$ cat src/rtl/elevator_pkg.sv
// Shared types and constants for the four-floor elevator controller.
// Latency: n/a (types and a pure helper function only).
// Backpressure: n/a.
package elevator_pkg;

    localparam int NUM_FLOORS = 4;
    localparam int FLOOR_W    = 2;

    typedef enum logic [1:0] {
        IDLE      = 2'd0,
        MOVE_UP   = 2'd1,
        MOVE_DOWN = 2'd2,
        DOOR_OPEN = 2'd3
    } state_t;

    typedef enum logic {
        DIR_UP   = 1'b0,
        DIR_DOWN = 1'b1
    } dir_t;

    // One-hot mask selecting a single floor.
    function automatic logic [NUM_FLOORS-1:0] floor_onehot(input logic [FLOOR_W-1:0] f);
        floor_onehot    = '0;
        floor_onehot[f] = 1'b1;
    endfunction

endpackage

$ cat src/rtl/elevator_timer.sv
// Terminal counter: counts 0..limit while enabled, flags done at limit, then wraps to 0.
// Latency: done is decoded from the registered count (no input-to-output path except enable gating).
// Backpressure: none; clear has priority over enable and forces the count back to 0.
module elevator_timer #(
    parameter int W = 8
) (
    input  logic         clk,
    input  logic         rst_n,
    input  logic         clear,
    input  logic         enable,
    input  logic [W-1:0] limit,
    output logic         done
);

    logic [W-1:0] count;

    assign done = enable && (count == limit);

    // Count up while enabled, wrap at the limit, restart on clear.
    always_ff @(posedge clk) begin
        if (!rst_n) begin
            count <= '0;
        end else if (clear) begin
            count <= '0;
        end else if (enable) begin
            count <= done ? '0 : count + 1'b1;
        end
    end

endmodule

$ cat src/rtl/elevator_controller.sv
// Four-floor elevator FSM: latches calls, sweeps one floor per travel period, opens door at called floors.
// Latency: req->pending 1 edge, pending->leaving IDLE 1 edge; all outputs registered.
// Backpressure: none; req is a level sampled every edge, a one-cycle pulse is enough.
module elevator_controller
    import elevator_pkg::*;
#(
    parameter int TRAVEL_CYCLES = 4,
    parameter int DOOR_CYCLES   = 3
) (
    input  logic                  clk,
    input  logic                  rst_n,
    input  logic [NUM_FLOORS-1:0] req,
    output logic [FLOOR_W-1:0]    floor_code,
    output logic                  moving_up,
    output logic                  moving_down,
    output logic                  door_open,
    output logic [NUM_FLOORS-1:0] pending
);

    localparam int MAX_CYCLES = (TRAVEL_CYCLES > DOOR_CYCLES) ? TRAVEL_CYCLES : DOOR_CYCLES;
    localparam int CNT_W      = (MAX_CYCLES < 2) ? 1 : $clog2(MAX_CYCLES);

    state_t                  state;
    dir_t                    last_dir;
    logic [NUM_FLOORS-1:0]   pend_above;
    logic [NUM_FLOORS-1:0]   pend_below;
    logic [NUM_FLOORS-1:0]   clear_mask;
    logic [FLOOR_W-1:0]      step_floor;
    logic                    in_motion;
    logic                    in_door;
    logic                    door_restart;
    logic                    travel_done;
    logic                    door_done;

    assign in_motion    = (state == MOVE_UP) || (state == MOVE_DOWN);
    assign in_door      = (state == DOOR_OPEN);
    // A call for the floor the door is already open at just holds the door longer.
    assign door_restart = in_door && req[floor_code];

    elevator_timer #(.W(CNT_W)) u_travel_timer (
        .clk    (clk),
        .rst_n  (rst_n),
        .clear  (!in_motion),
        .enable (in_motion),
        .limit  (CNT_W'(TRAVEL_CYCLES - 1)),
        .done   (travel_done)
    );

    elevator_timer #(.W(CNT_W)) u_door_timer (
        .clk    (clk),
        .rst_n  (rst_n),
        .clear  (!in_door || door_restart),
        .enable (in_door),
        .limit  (CNT_W'(DOOR_CYCLES - 1)),
        .done   (door_done)
    );

    // Pending-call masks relative to the car, the floor reached on the next step, and the floor to clear.
    always_comb begin
        pend_above = '0;
        pend_below = '0;
        for (int i = 0; i < NUM_FLOORS; i++) begin
            pend_above[i] = pending[i] && (FLOOR_W'(i) > floor_code);
            pend_below[i] = pending[i] && (FLOOR_W'(i) < floor_code);
        end

        step_floor = (state == MOVE_DOWN) ? floor_code - 1'b1 : floor_code + 1'b1;

        clear_mask = '0;
        case (state)
            IDLE:      if (pending[floor_code]) clear_mask = floor_onehot(floor_code);
            MOVE_UP,
            MOVE_DOWN: if (travel_done && pending[step_floor]) clear_mask = floor_onehot(step_floor);
            DOOR_OPEN: clear_mask = floor_onehot(floor_code);
            default:   clear_mask = '0;
        endcase
    end

    // Call latch: new requests accumulate, the floor being served is dropped (clear wins).
    always_ff @(posedge clk) begin
        if (!rst_n) begin
            pending <= '0;
        end else begin
            pending <= (pending | req) & ~clear_mask;
        end
    end

    // Main control FSM with registered motion/door indicators and floor position.
    always_ff @(posedge clk) begin
        if (!rst_n) begin
            state       <= IDLE;
            floor_code  <= '0;
            last_dir    <= DIR_UP;
            moving_up   <= 1'b0;
            moving_down <= 1'b0;
            door_open   <= 1'b0;
        end else begin
            case (state)
                IDLE: begin
                    if (pending[floor_code]) begin
                        state     <= DOOR_OPEN;
                        door_open <= 1'b1;
                    end else if ((last_dir == DIR_UP) && (|pend_above)) begin
                        state     <= MOVE_UP;
                        moving_up <= 1'b1;
                        last_dir  <= DIR_UP;
                    end else if (|pend_below) begin
                        state       <= MOVE_DOWN;
                        moving_down <= 1'b1;
                        last_dir    <= DIR_DOWN;
                    end else if (|pend_above) begin
                        state     <= MOVE_UP;
                        moving_up <= 1'b1;
                        last_dir  <= DIR_UP;
                    end
                end
                MOVE_UP, MOVE_DOWN: begin
                    if (travel_done) begin
                        floor_code <= step_floor;
                        if (pending[step_floor]) begin
                            state       <= DOOR_OPEN;
                            moving_up   <= 1'b0;
                            moving_down <= 1'b0;
                            door_open   <= 1'b1;
                        end else if ((state == MOVE_UP   && step_floor == FLOOR_W'(NUM_FLOORS - 1)) ||
                                     (state == MOVE_DOWN && step_floor == '0)) begin
                            // Defensive stop at the shaft ends; a call beyond the car normally prevents this.
                            state       <= IDLE;
                            moving_up   <= 1'b0;
                            moving_down <= 1'b0;
                        end
                    end
                end
                DOOR_OPEN: begin
                    if (door_done && !door_restart) begin
                        state     <= IDLE;
                        door_open <= 1'b0;
                    end
                end
                default: begin
                    state       <= IDLE;
                    moving_up   <= 1'b0;
                    moving_down <= 1'b0;
                    door_open   <= 1'b0;
                end
            endcase
        end
    end

endmodule

$ cat config.mk
export PLATFORM = ihp-sg13g2
export DESIGN_NAME = elevator_controller
export DESIGN_NICKNAME = d
export VERILOG_FILES = /design/src/rtl/elevator_pkg.sv /design/src/rtl/elevator_timer.sv /design/src/rtl/elevator_controller.sv
export SDC_FILE = /design/constraint.sdc
export NUM_CORES = 1
export LEC_CHECK = 0
export BUFFER_PORTS_ARGS = -buffer_cell sg13g2_buf_2
export CAP_MARGIN = 5
export CORE_MARGIN = 20
export CORE_UTILIZATION = 59
export DETAILED_ROUTE_END_ITERATION = 8
export GPL_ROUTABILITY_DRIVEN = 0
export PLACE_DENSITY = 0.81
export SLEW_MARGIN = 10
export SYNTH_ARGS = -nofsm -noshare
export SYNTH_HDL_FRONTEND = slang
export SYNTH_SLANG_ARGS = --single-unit
$ cat constraint.sdc
create_clock -name clk -period 1.6 [get_ports clk]
set_clock_uncertainty 0.15 [all_clocks]
set_input_delay 0.16 -clock clk [delete_from_list [all_inputs] [get_ports clk]]
set_output_delay 0.16 -clock clk [all_outputs]
set_load 0.01 [all_outputs]
==> results.tsv, run 1 <==
stage	metric	value	unit
run_status	outcome	complete, no violations	
global_routing	initial antenna violation count	0	
detailed_routing	Remaining DRCs	0	
critical_path	CP Data Arrival Time	1370	ps
yosys	Area contributors post-synth	dfrbpq_1 33%, buf_16 5.7%, a21oi_1 5.4%	
clocking	Clock Sinks	16	
yosys	Syn Inst Count	154	
critical_path	CP delay by family, top	multiplexers	
critical_path	Crit Path Category	reg2reg	
sta	Rel. slew slack	93.1	%
detailed_routing	DR iter-0 viols	105	
yosys	Syn. warnings	1	
worst_hold_path	Hold Path Class	in2reg	
global_routing	global-route wire length before repair	7180	um
sta	Max Slew Vio Count	0	
detailed_routing	Initial DRT Pass Iterations	4	
clocking	CTS tree	built	
floorplan	chip width	103	um
placement	Buffers on Ports	14	
detailed_routing	WL Metal2	2250	um
sta	Tcrit/Tclk final	90.4	%
layout	post-route insts no fill	198	
power	clock network power share	11.2	%
detailed_routing	via count	1257	
detailed_routing	vias per cell	6.35	
critical_path	crit path buf inv count	2	
yosys	top-area cell type share of the netlist area	33.1	%
detailed_routing	Metal3 Wirelength	1740	um
floorplan	die area	10700	um^2
clocking	clk buf depth	2	
sta	fmax	0.692	GHz
yosys	register area share after synthesis	33.1	%
floorplan	core area	3800	um^2
sta	Total Neg Setup Slack	0	ps
detailed_routing	Metal4 wire len	432	um
floorplan	tap cells	0	
floorplan	Die Height	103	um
layout	fraction of layout cells with a size suffix above 1	16.2	%
critical_path	Stages on worst setup path	7	
critical_path	R2R cell count	7	
power	combinational power share	37.0	%
sta	slew of the pin with the lowest slew margin	173	ps
floorplan	IO Count	15	
detailed_routing	WL final	4430	um
clocking	# resized after CTS	0	
run	Max-cap violations	0	
detailed_routing	Routed WL per cell	22.4	um
clocking	CTS root buffer	buf_2	
critical_path	Critical Path End Type	flop	
sta	smallest setup slack after layout	154	ps
sta	Period minus WS final	1450	ps
placement	HPWL Detailed	3520	um
critical_path	CP max stage cell	dfrbpq_1	
floorplan	row cnt	16	
clocking	clk slew on worst S/H paths	50	ps
global_routing	largest net degree at the start of global routing	9	
power	P_sw	0.000426	W
clocking	Num CTS Buffers	5	
critical_path	dominant cell type by count on the critical path	mux2_1	
floorplan	Initial Util	62.4	%
sta	max-fanout violation count	0	
placement	Place WS	109	ps
sta	# setup viols final	0	
power	Leak Pwr	92.2	nW
layout	nets@finish	206	
critical_path	Worst Setup Start Kind	flop	
power	worst vdd ir	0.00451	V
sta	final hold viol count	0	
critical_path	CP required	1520	ps
global_routing	GRT overflow	0	
yosys	synthesized cell area	2370	um^2
power	Internal	0.000919	W
yosys	area leader, netlist	dfrbpq_1	
yosys	Netlist cell types	31	
global_routing	vias in the first global route	1199	
clocking	latest clock arrival within the worst-skew pair	200	ps
worst_hold_path	hold depth	3	
critical_path	slowest stage delay, CP	280	ps
power	Seq pwr share	51.8	%
sta	RSZ-0062 raised after global routing	false	
detailed_routing	post-route ant nets	0	
global_routing	gr usage total	6.23	%
layout	ant diodes	0	
power	switching part of the total	31.7	%
clocking	hold_buf cts	0	
power	pwr dens	531	nW/um^2
critical_path	crit-path max FO	8	
yosys	flops & latches, synth	16	
clocking	H-tree levels	2	
yosys	Avg Cell Area, Syn	15.4	um^2
placement	placed insts	191	
layout	area delta synth->final	6.73	%
critical_path	cell chain of the critical path	buf_2, inv_4, mux2_1, o21ai_1, a22oi_1, and2_1, mux2_1	
## logic make-up after synthesis
kind of cell	Yosys count	synth area share, %
AND/OR/NAND/NOR	70	26.2
AO/OA/AOI/OAI	39	16.7
flip-flops	16	33.1
buffers and inverters	16	13.2
multiplexers	9	8.80
XOR/XNOR	3	1.84
other	1	0.306
## stage by stage
step	hold slack (ps)	instance area (um^2)	total power [W]	utilization [%]
detailed placement	124	2470	0.00119	64.9
global placement	111	2470	0.00118	64.9
CTS	17.7	2510	0.00135	66.1
finish	21.8	2530	0.00134	66.6
floorplan	97.1	2480	0.00111	-
global route	10.1	2530	0.00142	66.6
## worst min-delay path: stages
cell and delay (ps):
buf_2 60, o21ai_1 80, a21oi_1 40
## power groups by stage
stage	clock network [W]	registers, W	logic, W
finish	0.000151	0.000696	0.000497
global route	0.000170	0.000704	0.000551
global placement	0	0.000702	0.000477
CTS	0.000156	0.000697	0.000492
floorplan	0	0.000691	0.000415
detailed placement	0	0.000705	0.000489
## cell usage in the layout (no fill, tap or decap), drive strengths merged
cell type   n
a21o        3
a21oi      14
a221oi      4
a22oi       5
and2        6
and4        1
buf        38
dfrbpq     16
inv         7
mux2        7
mux4        2
nand2      11
nand2b      7
nand3      10
nor2       18
nor2b       4
nor3        6
nor4        3
o21ai      13
or2         2
or3         1
or4         1
tiehi      16
xnor2       3
## state kept, by name, summed over array words and instances, names as in the netlist
name,flops
floor_code,2
last_dir,1
moving_down,1
pending,4
u_door_timer.count,2
moving_up,1
door_open,1
u_travel_timer.count,2
state,2
## layer usage
layer / up-vias / GRT usage (%) / share of wire, %
Metal2: 551 / 17.5 / 51
Metal3: 73 / 8.42 / 39
Metal5: - / 0 / 0
Metal4: 0 / 0.275 / 9.8
Metal1: 633 / - / -
## area by class of cell
cell class / count / area [um^2]
Fill cell: 191 / 1270
Multi-Input combinational cell: 121 / 1270
Sequential cell: 16 / 784
Timing Repair Buffer: 33 / 269
Tie cell: 16 / 116
Inverter: 7 / 49.0
Clock buffer: 5 / 45.4
## final timing paths
path,to,slack (ps),from
max reg2reg,state[1],150,floor_code[0]
min reg2reg,u_door_timer.count[0],130,u_door_timer.count[0]
max,state[1],150,floor_code[0]
min,pending[3],20,req[3]
## what timing repair did
| item | CTS | global route |
|---|---|---|
| setup buffers | 0 | 2 |
| setup endpoints to repair | 0 | 2 |
| endpoints found under the hold margin | 0 | 0 |
## synthesized netlist by cell type
library cell	number
nor2b_1	4
buf_16	3
dfrbpq_1	16
a21oi_1	14
a21o_1	3
buf_2	1
or2_1	2
nor3_1	5
inv_1	3
tiehi	1
a22oi_1	5
xnor2_1	3
a221oi_1	4
and4_1	1
nand3_1	10
mux2_2	3
nor2_1	15
nand2_1	11
nor3_2	1
inv_2	3
or4_1	1
mux2_1	4
or3_1	1
mux4_1	2
nor4_1	3
buf_8	5
and2_1	6
nor2_2	3
inv_4	1
o21ai_1	13
nand2b_1	7
(Power assumes the default switching activity.)
==> inputs of run 2 (changes only) <==
--- a/config.mk
+++ b/config.mk
@@ -9,8 +9,8 @@
 export CAP_MARGIN = 5
 export CORE_MARGIN = 20
-export CORE_UTILIZATION = 59
+export CORE_UTILIZATION = 60
 export DETAILED_ROUTE_END_ITERATION = 8
 export GPL_ROUTABILITY_DRIVEN = 0
-export PLACE_DENSITY = 0.81
+export PLACE_DENSITY = 0.82
 export SLEW_MARGIN = 10
 export SYNTH_ARGS = -nofsm -noshare
==> constraint.sdc (replaced) <==
create_clock -name clk -period 1.7 [get_ports clk]
set_clock_uncertainty 0.15 [all_clocks]
set_input_delay 0.255 -clock clk [delete_from_list [all_inputs] [get_ports clk]]
set_output_delay 0.255 -clock clk [all_outputs]
set_load 0.01 [all_outputs]
==> results.tsv, run 2 (synthesized netlist as in run 1, its figures left out) <==
stage	metric	value	unit
sta	worst hold slack	119	ps
detailed_routing	Metal4 wire len	168	um
sta	slew of the pin with the lowest slew margin	360	ps
worst_hold_path	Hold Path Class	in2reg	
critical_path	CP Data Arrival Time	1460	ps
detailed_routing	WL final	4250	um
floorplan	die area	10600	um^2
floorplan	IO Count	15	
global_routing	gr usage total	5.91	%
clocking	H-tree levels	2	
floorplan	Initial Util	67.0	%
detailed_routing	Initial DRT Pass Iterations	4	
power	worst vdd ir	0.00328	V
global_routing	global-route wire length before repair	7060	um
sta	fmax	0.645	GHz
floorplan	Die Height	103	um
critical_path	crit-path max FO	8	
clocking	hold_buf cts	0	
clocking	Clock Sinks	16	
detailed_routing	post-route ant nets	0	
sta	RSZ-0062 raised after global routing	false	
run_status	outcome	complete, no violations	
global_routing	vias in the first global route	1211	
detailed_routing	DR iter-0 viols	128	
clocking	clk buf depth	2	
sta	Max Slew Vio Count	0	
sta	max-fanout violation count	0	
detailed_routing	via count	1245	
layout	most common cell after layout, fill and taps aside	buf_2	
layout	most frequent cells in the layout	19 x buf_2, 16 x dfrbpq_1, 16 x tiehi	
layout	Biggest register	pending	
layout	area delta synth->final	5.36	%
global_routing	GRT overflow	0	
floorplan	core area	3540	um^2
detailed_routing	Remaining DRCs	0	
sta	# setup viols final	0	
layout	fraction of layout cells with a size suffix above 1	15.5	%
critical_path	CP required	1610	ps
critical_path	Critical Path End Type	flop	
detailed_routing	WL Metal2	2220	um
layout	nets@finish	202	
global_routing	initial antenna violation count	0	
placement	HPWL Detailed	3350	um
clocking	Num CTS Buffers	5	
floorplan	chip width	103	um
critical_path	R2R cell count	6	
critical_path	Crit Path Category	reg2reg	
detailed_routing	Routed WL per cell	21.9	um
sta	final hold viol count	0	
clocking	CTS root buffer	buf_2	
floorplan	tap cells	0	
layout	ant diodes	0	
sta	Period minus WS final	1550	ps
global_routing	largest net degree at the start of global routing	9	
clocking	clk slew on worst S/H paths	50	ps
run	Max-cap violations	0	
placement	Buffers on Ports	14	
clocking	Post-CTS Repair Setup Buffers	0	
sta	Tcrit/Tclk final	91.2	%
worst_hold_path	hold depth	3	
power	Final Power	0.00126	W
floorplan	row cnt	15	
critical_path	Worst Setup Start Kind	flop	
layout	max reg flops	4	
clocking	CTS tree	built	
clocking	latest clock arrival within the worst-skew pair	190	ps
sta	Rel. slew slack	85.7	%
power	pwr dens	505	nW/um^2
detailed_routing	vias per cell	6.42	
clocking	# resized after CTS	0	
sta	Total Neg Setup Slack	0	ps
power	Leak Pwr	70.2	nW
detailed_routing	Metal3 Wirelength	1820	um
## run 2: cell count changes in the layout (fill, tap and decap cells not counted)
cell,before,now
buf_2,21,19
buf_1,17,15
## run 2: final cells by class
| type | count | area, um^2 |
|---|---|---|
| multi-input combinational | 121 | 1270 |
| fill | 205 | 1040 |
| sequential | 16 | 784 |
| timing repair buffer | 29 | 236 |
| tie | 16 | 116 |
| inverter | 7 | 49.0 |
| clock buffer | 5 | 45.4 |
## run 2: final timing paths
path,from,endpoint,slack [ps]
setup / recovery,floor_code[0],state[0],150
hold / removal,req[3],pending[3],120
setup reg to reg,floor_code[0],state[0],150
hold reg to reg,u_door_timer.count[0],u_door_timer.count[0],140
## run 2: worst max-delay path: stages, from the launching register on
cell and delay (ps):
dfrbpq_1 300, buf_1 200, inv_4 60, a221oi_1 330
nand2b_1 130, a221oi_1 150, a21oi_1 90
## run 2: per-layer routing
layer | up-vias | global-route usage (%) | part of all wire (%)
Metal1 | 623 | - | -
Metal2 | 576 | 15.4 | 52
Metal3 | 42 | 9.06 | 43
Metal4 | 4 | 0.0455 | 4.0
Metal5 | - | 0 | 0.99
## run 2: metrics by stage
step | setup WS (ps) | area [um^2] | util [%] | std cells
after floorplan | 355 | 2480 | - | 169
after global placement | 232 | 2450 | 69.3 | 189
after detailed placement | 214 | 2450 | 69.3 | 189
after CTS | 190 | 2500 | 70.6 | 194
after global routing | 36.4 | 2500 | 70.6 | 194
final | 150 | 2500 | 70.6 | 194
## run 2: power by group
part           internal, W  switching (W)
Combinational     0.000199       0.000267
Sequential        0.000607      0.0000502
Clock            0.0000580      0.0000792
==> inputs of run 3 (changes only) <==
Settings changed: HOLD_SLACK_MARGIN set to 0.05, PLACE_DENSITY 0.82 to 0.88.
==> results.tsv, run 3 (synthesized netlist as in run 1, its figures left out) <==
stage	metric	value	unit
clocking	CTS root buffer	buf_2	
floorplan	IO Count	15	
global_routing	gr usage total	6.25	%
critical_path	RR Startpoint	floor_code[0]	
clocking	CTS tree	built	
placement	Buffers on Ports	14	
power	worst vdd ir	0.00686	V
layout	most frequent cells in the layout	19 x buf_2, 16 x dfrbpq_1, 16 x tiehi, 16 x buf_1, 15 x nor2_1	
power	clock network power share	11.0	%
layout	max reg flops	4	
sta	final hold viol count	0	
power	Final Power	0.00126	W
critical_path	CP Data Arrival Time	1400	ps
critical_path	Worst Setup Start Kind	flop	
clocking	Post-CTS Repair Setup Buffers	0	
floorplan	die area	10600	um^2
floorplan	row cnt	15	
sta	smallest setup slack after layout	227	ps
layout	Biggest register	pending	
floorplan	Initial Util	67.0	%
critical_path	CP required	1630	ps
detailed_routing	WL final	4360	um
critical_path	crit-path max FO	6	
power	combinational power share	36.8	%
layout	fraction of layout cells with a size suffix above 1	15.4	%
detailed_routing	Routed WL per cell	22.4	um
clocking	hold_buf cts	0	
detailed_routing	DR iter-0 viols	123	
power	switching part of the total	31.3	%
clocking	Num CTS Buffers	5	
sta	Max Slew Vio Count	0	
layout	nets@finish	203	
power	Leak Pwr	70.7	nW
sta	fmax	0.679	GHz
layout	final design utilization	70.8	%
worst_hold_path	Hold Path Class	in2reg	
layout	most common cell after layout, fill and taps aside	buf_2	
sta	slew of the pin with the lowest slew margin	322	ps
sta	RSZ-0062 raised after global routing	false	
clocking	H-tree levels	2	
critical_path	origin of the worst setup path	floor_code[0]	
power	pwr dens	502	nW/um^2
clocking	clk buf depth	2	
detailed_routing	WL Metal2	2240	um
global_routing	global-route wire length before repair	7410	um
detailed_routing	Metal3 Wirelength	1880	um
global_routing	initial antenna violation count	0	
sta	# setup viols final	0	
critical_path	Crit Path Category	reg2reg	
floorplan	tap cells	0	
floorplan	core area	3540	um^2
sta	Tcrit/Tclk final	86.7	%
power	Internal	0.000864	W
clocking	clk slew on worst S/H paths	50	ps
detailed_routing	post-route ant nets	0	
run_status	outcome	complete, no violations	
sta	Period minus WS final	1470	ps
floorplan	Die Height	103	um
detailed_routing	vias per cell	6.38	
sta	Rel. slew slack	87.1	%
run	Max-cap violations	0	
critical_path	Critical Path End Type	flop	
clocking	latest clock arrival within the worst-skew pair	190	ps
sta	max-fanout violation count	0	
global_routing	largest net degree at the start of global routing	9	
power	P_sw	0.000394	W
clocking	Clock Sinks	16	
global_routing	vias in the first global route	1222	
placement	HPWL Detailed	3510	um
placement	Place WS	264	ps
layout	area delta synth->final	5.66	%
clocking	# resized after CTS	0	
floorplan	chip width	103	um
worst_hold_path	min-delay src	req[0]	
detailed_routing	Metal4 wire len	250	um
global_routing	GRT overflow	0	
sta	Total Neg Setup Slack	0	ps
layout	ant diodes	0	
power	Seq pwr share	52.2	%
detailed_routing	via count	1244	
detailed_routing	Initial DRT Pass Iterations	4	
detailed_routing	Remaining DRCs	0	
==> run 3: final timing paths <==
kind                           endpoint  slack, ps  depth (start not counted)
hold reg to reg   u_door_timer.count[0]        140                          1
setup / recovery               state[1]        230                          6
setup reg to reg               state[1]        230                          6
hold / removal               pending[0]        120                          3
==> run 3: worst max-delay path: stages, from the launching register on <==
cell and delay [ps]:
dfrbpq_1 300, mux4_1 320, nor3_2 100, a21oi_1 40, a22oi_1 130, and2_1 140, mux2_1 160
==> run 3: metrics by stage <==
stage	std cells	cell area, um^2	hold slack (ps)
floorplan	169	2480	98.8
global placement	190	2460	112
detailed placement	190	2460	134
CTS	195	2510	116
global route	195	2510	97.4
finish	195	2510	118
==> run 3: final cells by class <==
type,count,area (um^2)
Clock buffer,5,45.4
Fill cell,202,1030
Inverter,7,49.0
Multi-Input combinational cell,121,1270
Sequential cell,16,784
Tie cell,16,116
Timing Repair Buffer,30,243
==> run 3: metal layers <==
layer	GRT usage, %	vias up	share of wire [%]
Metal1	-	626	-
Metal5	0	-	0
Metal4	0	0	5.7
Metal3	9.16	74	43
Metal2	16.9	544	51
==> run 3: power by group through the flow <==
stage          clock network, W  logic, W  registers (W)
2_1_floorplan                 0  0.000391       0.000650
3_3_place_gp                  0  0.000443       0.000663
3_5_place_dp                  0  0.000456       0.000665
4_1_cts                0.000143  0.000458       0.000657
5_1_grt                0.000160  0.000509       0.000664
6_report               0.000138  0.000463       0.000657
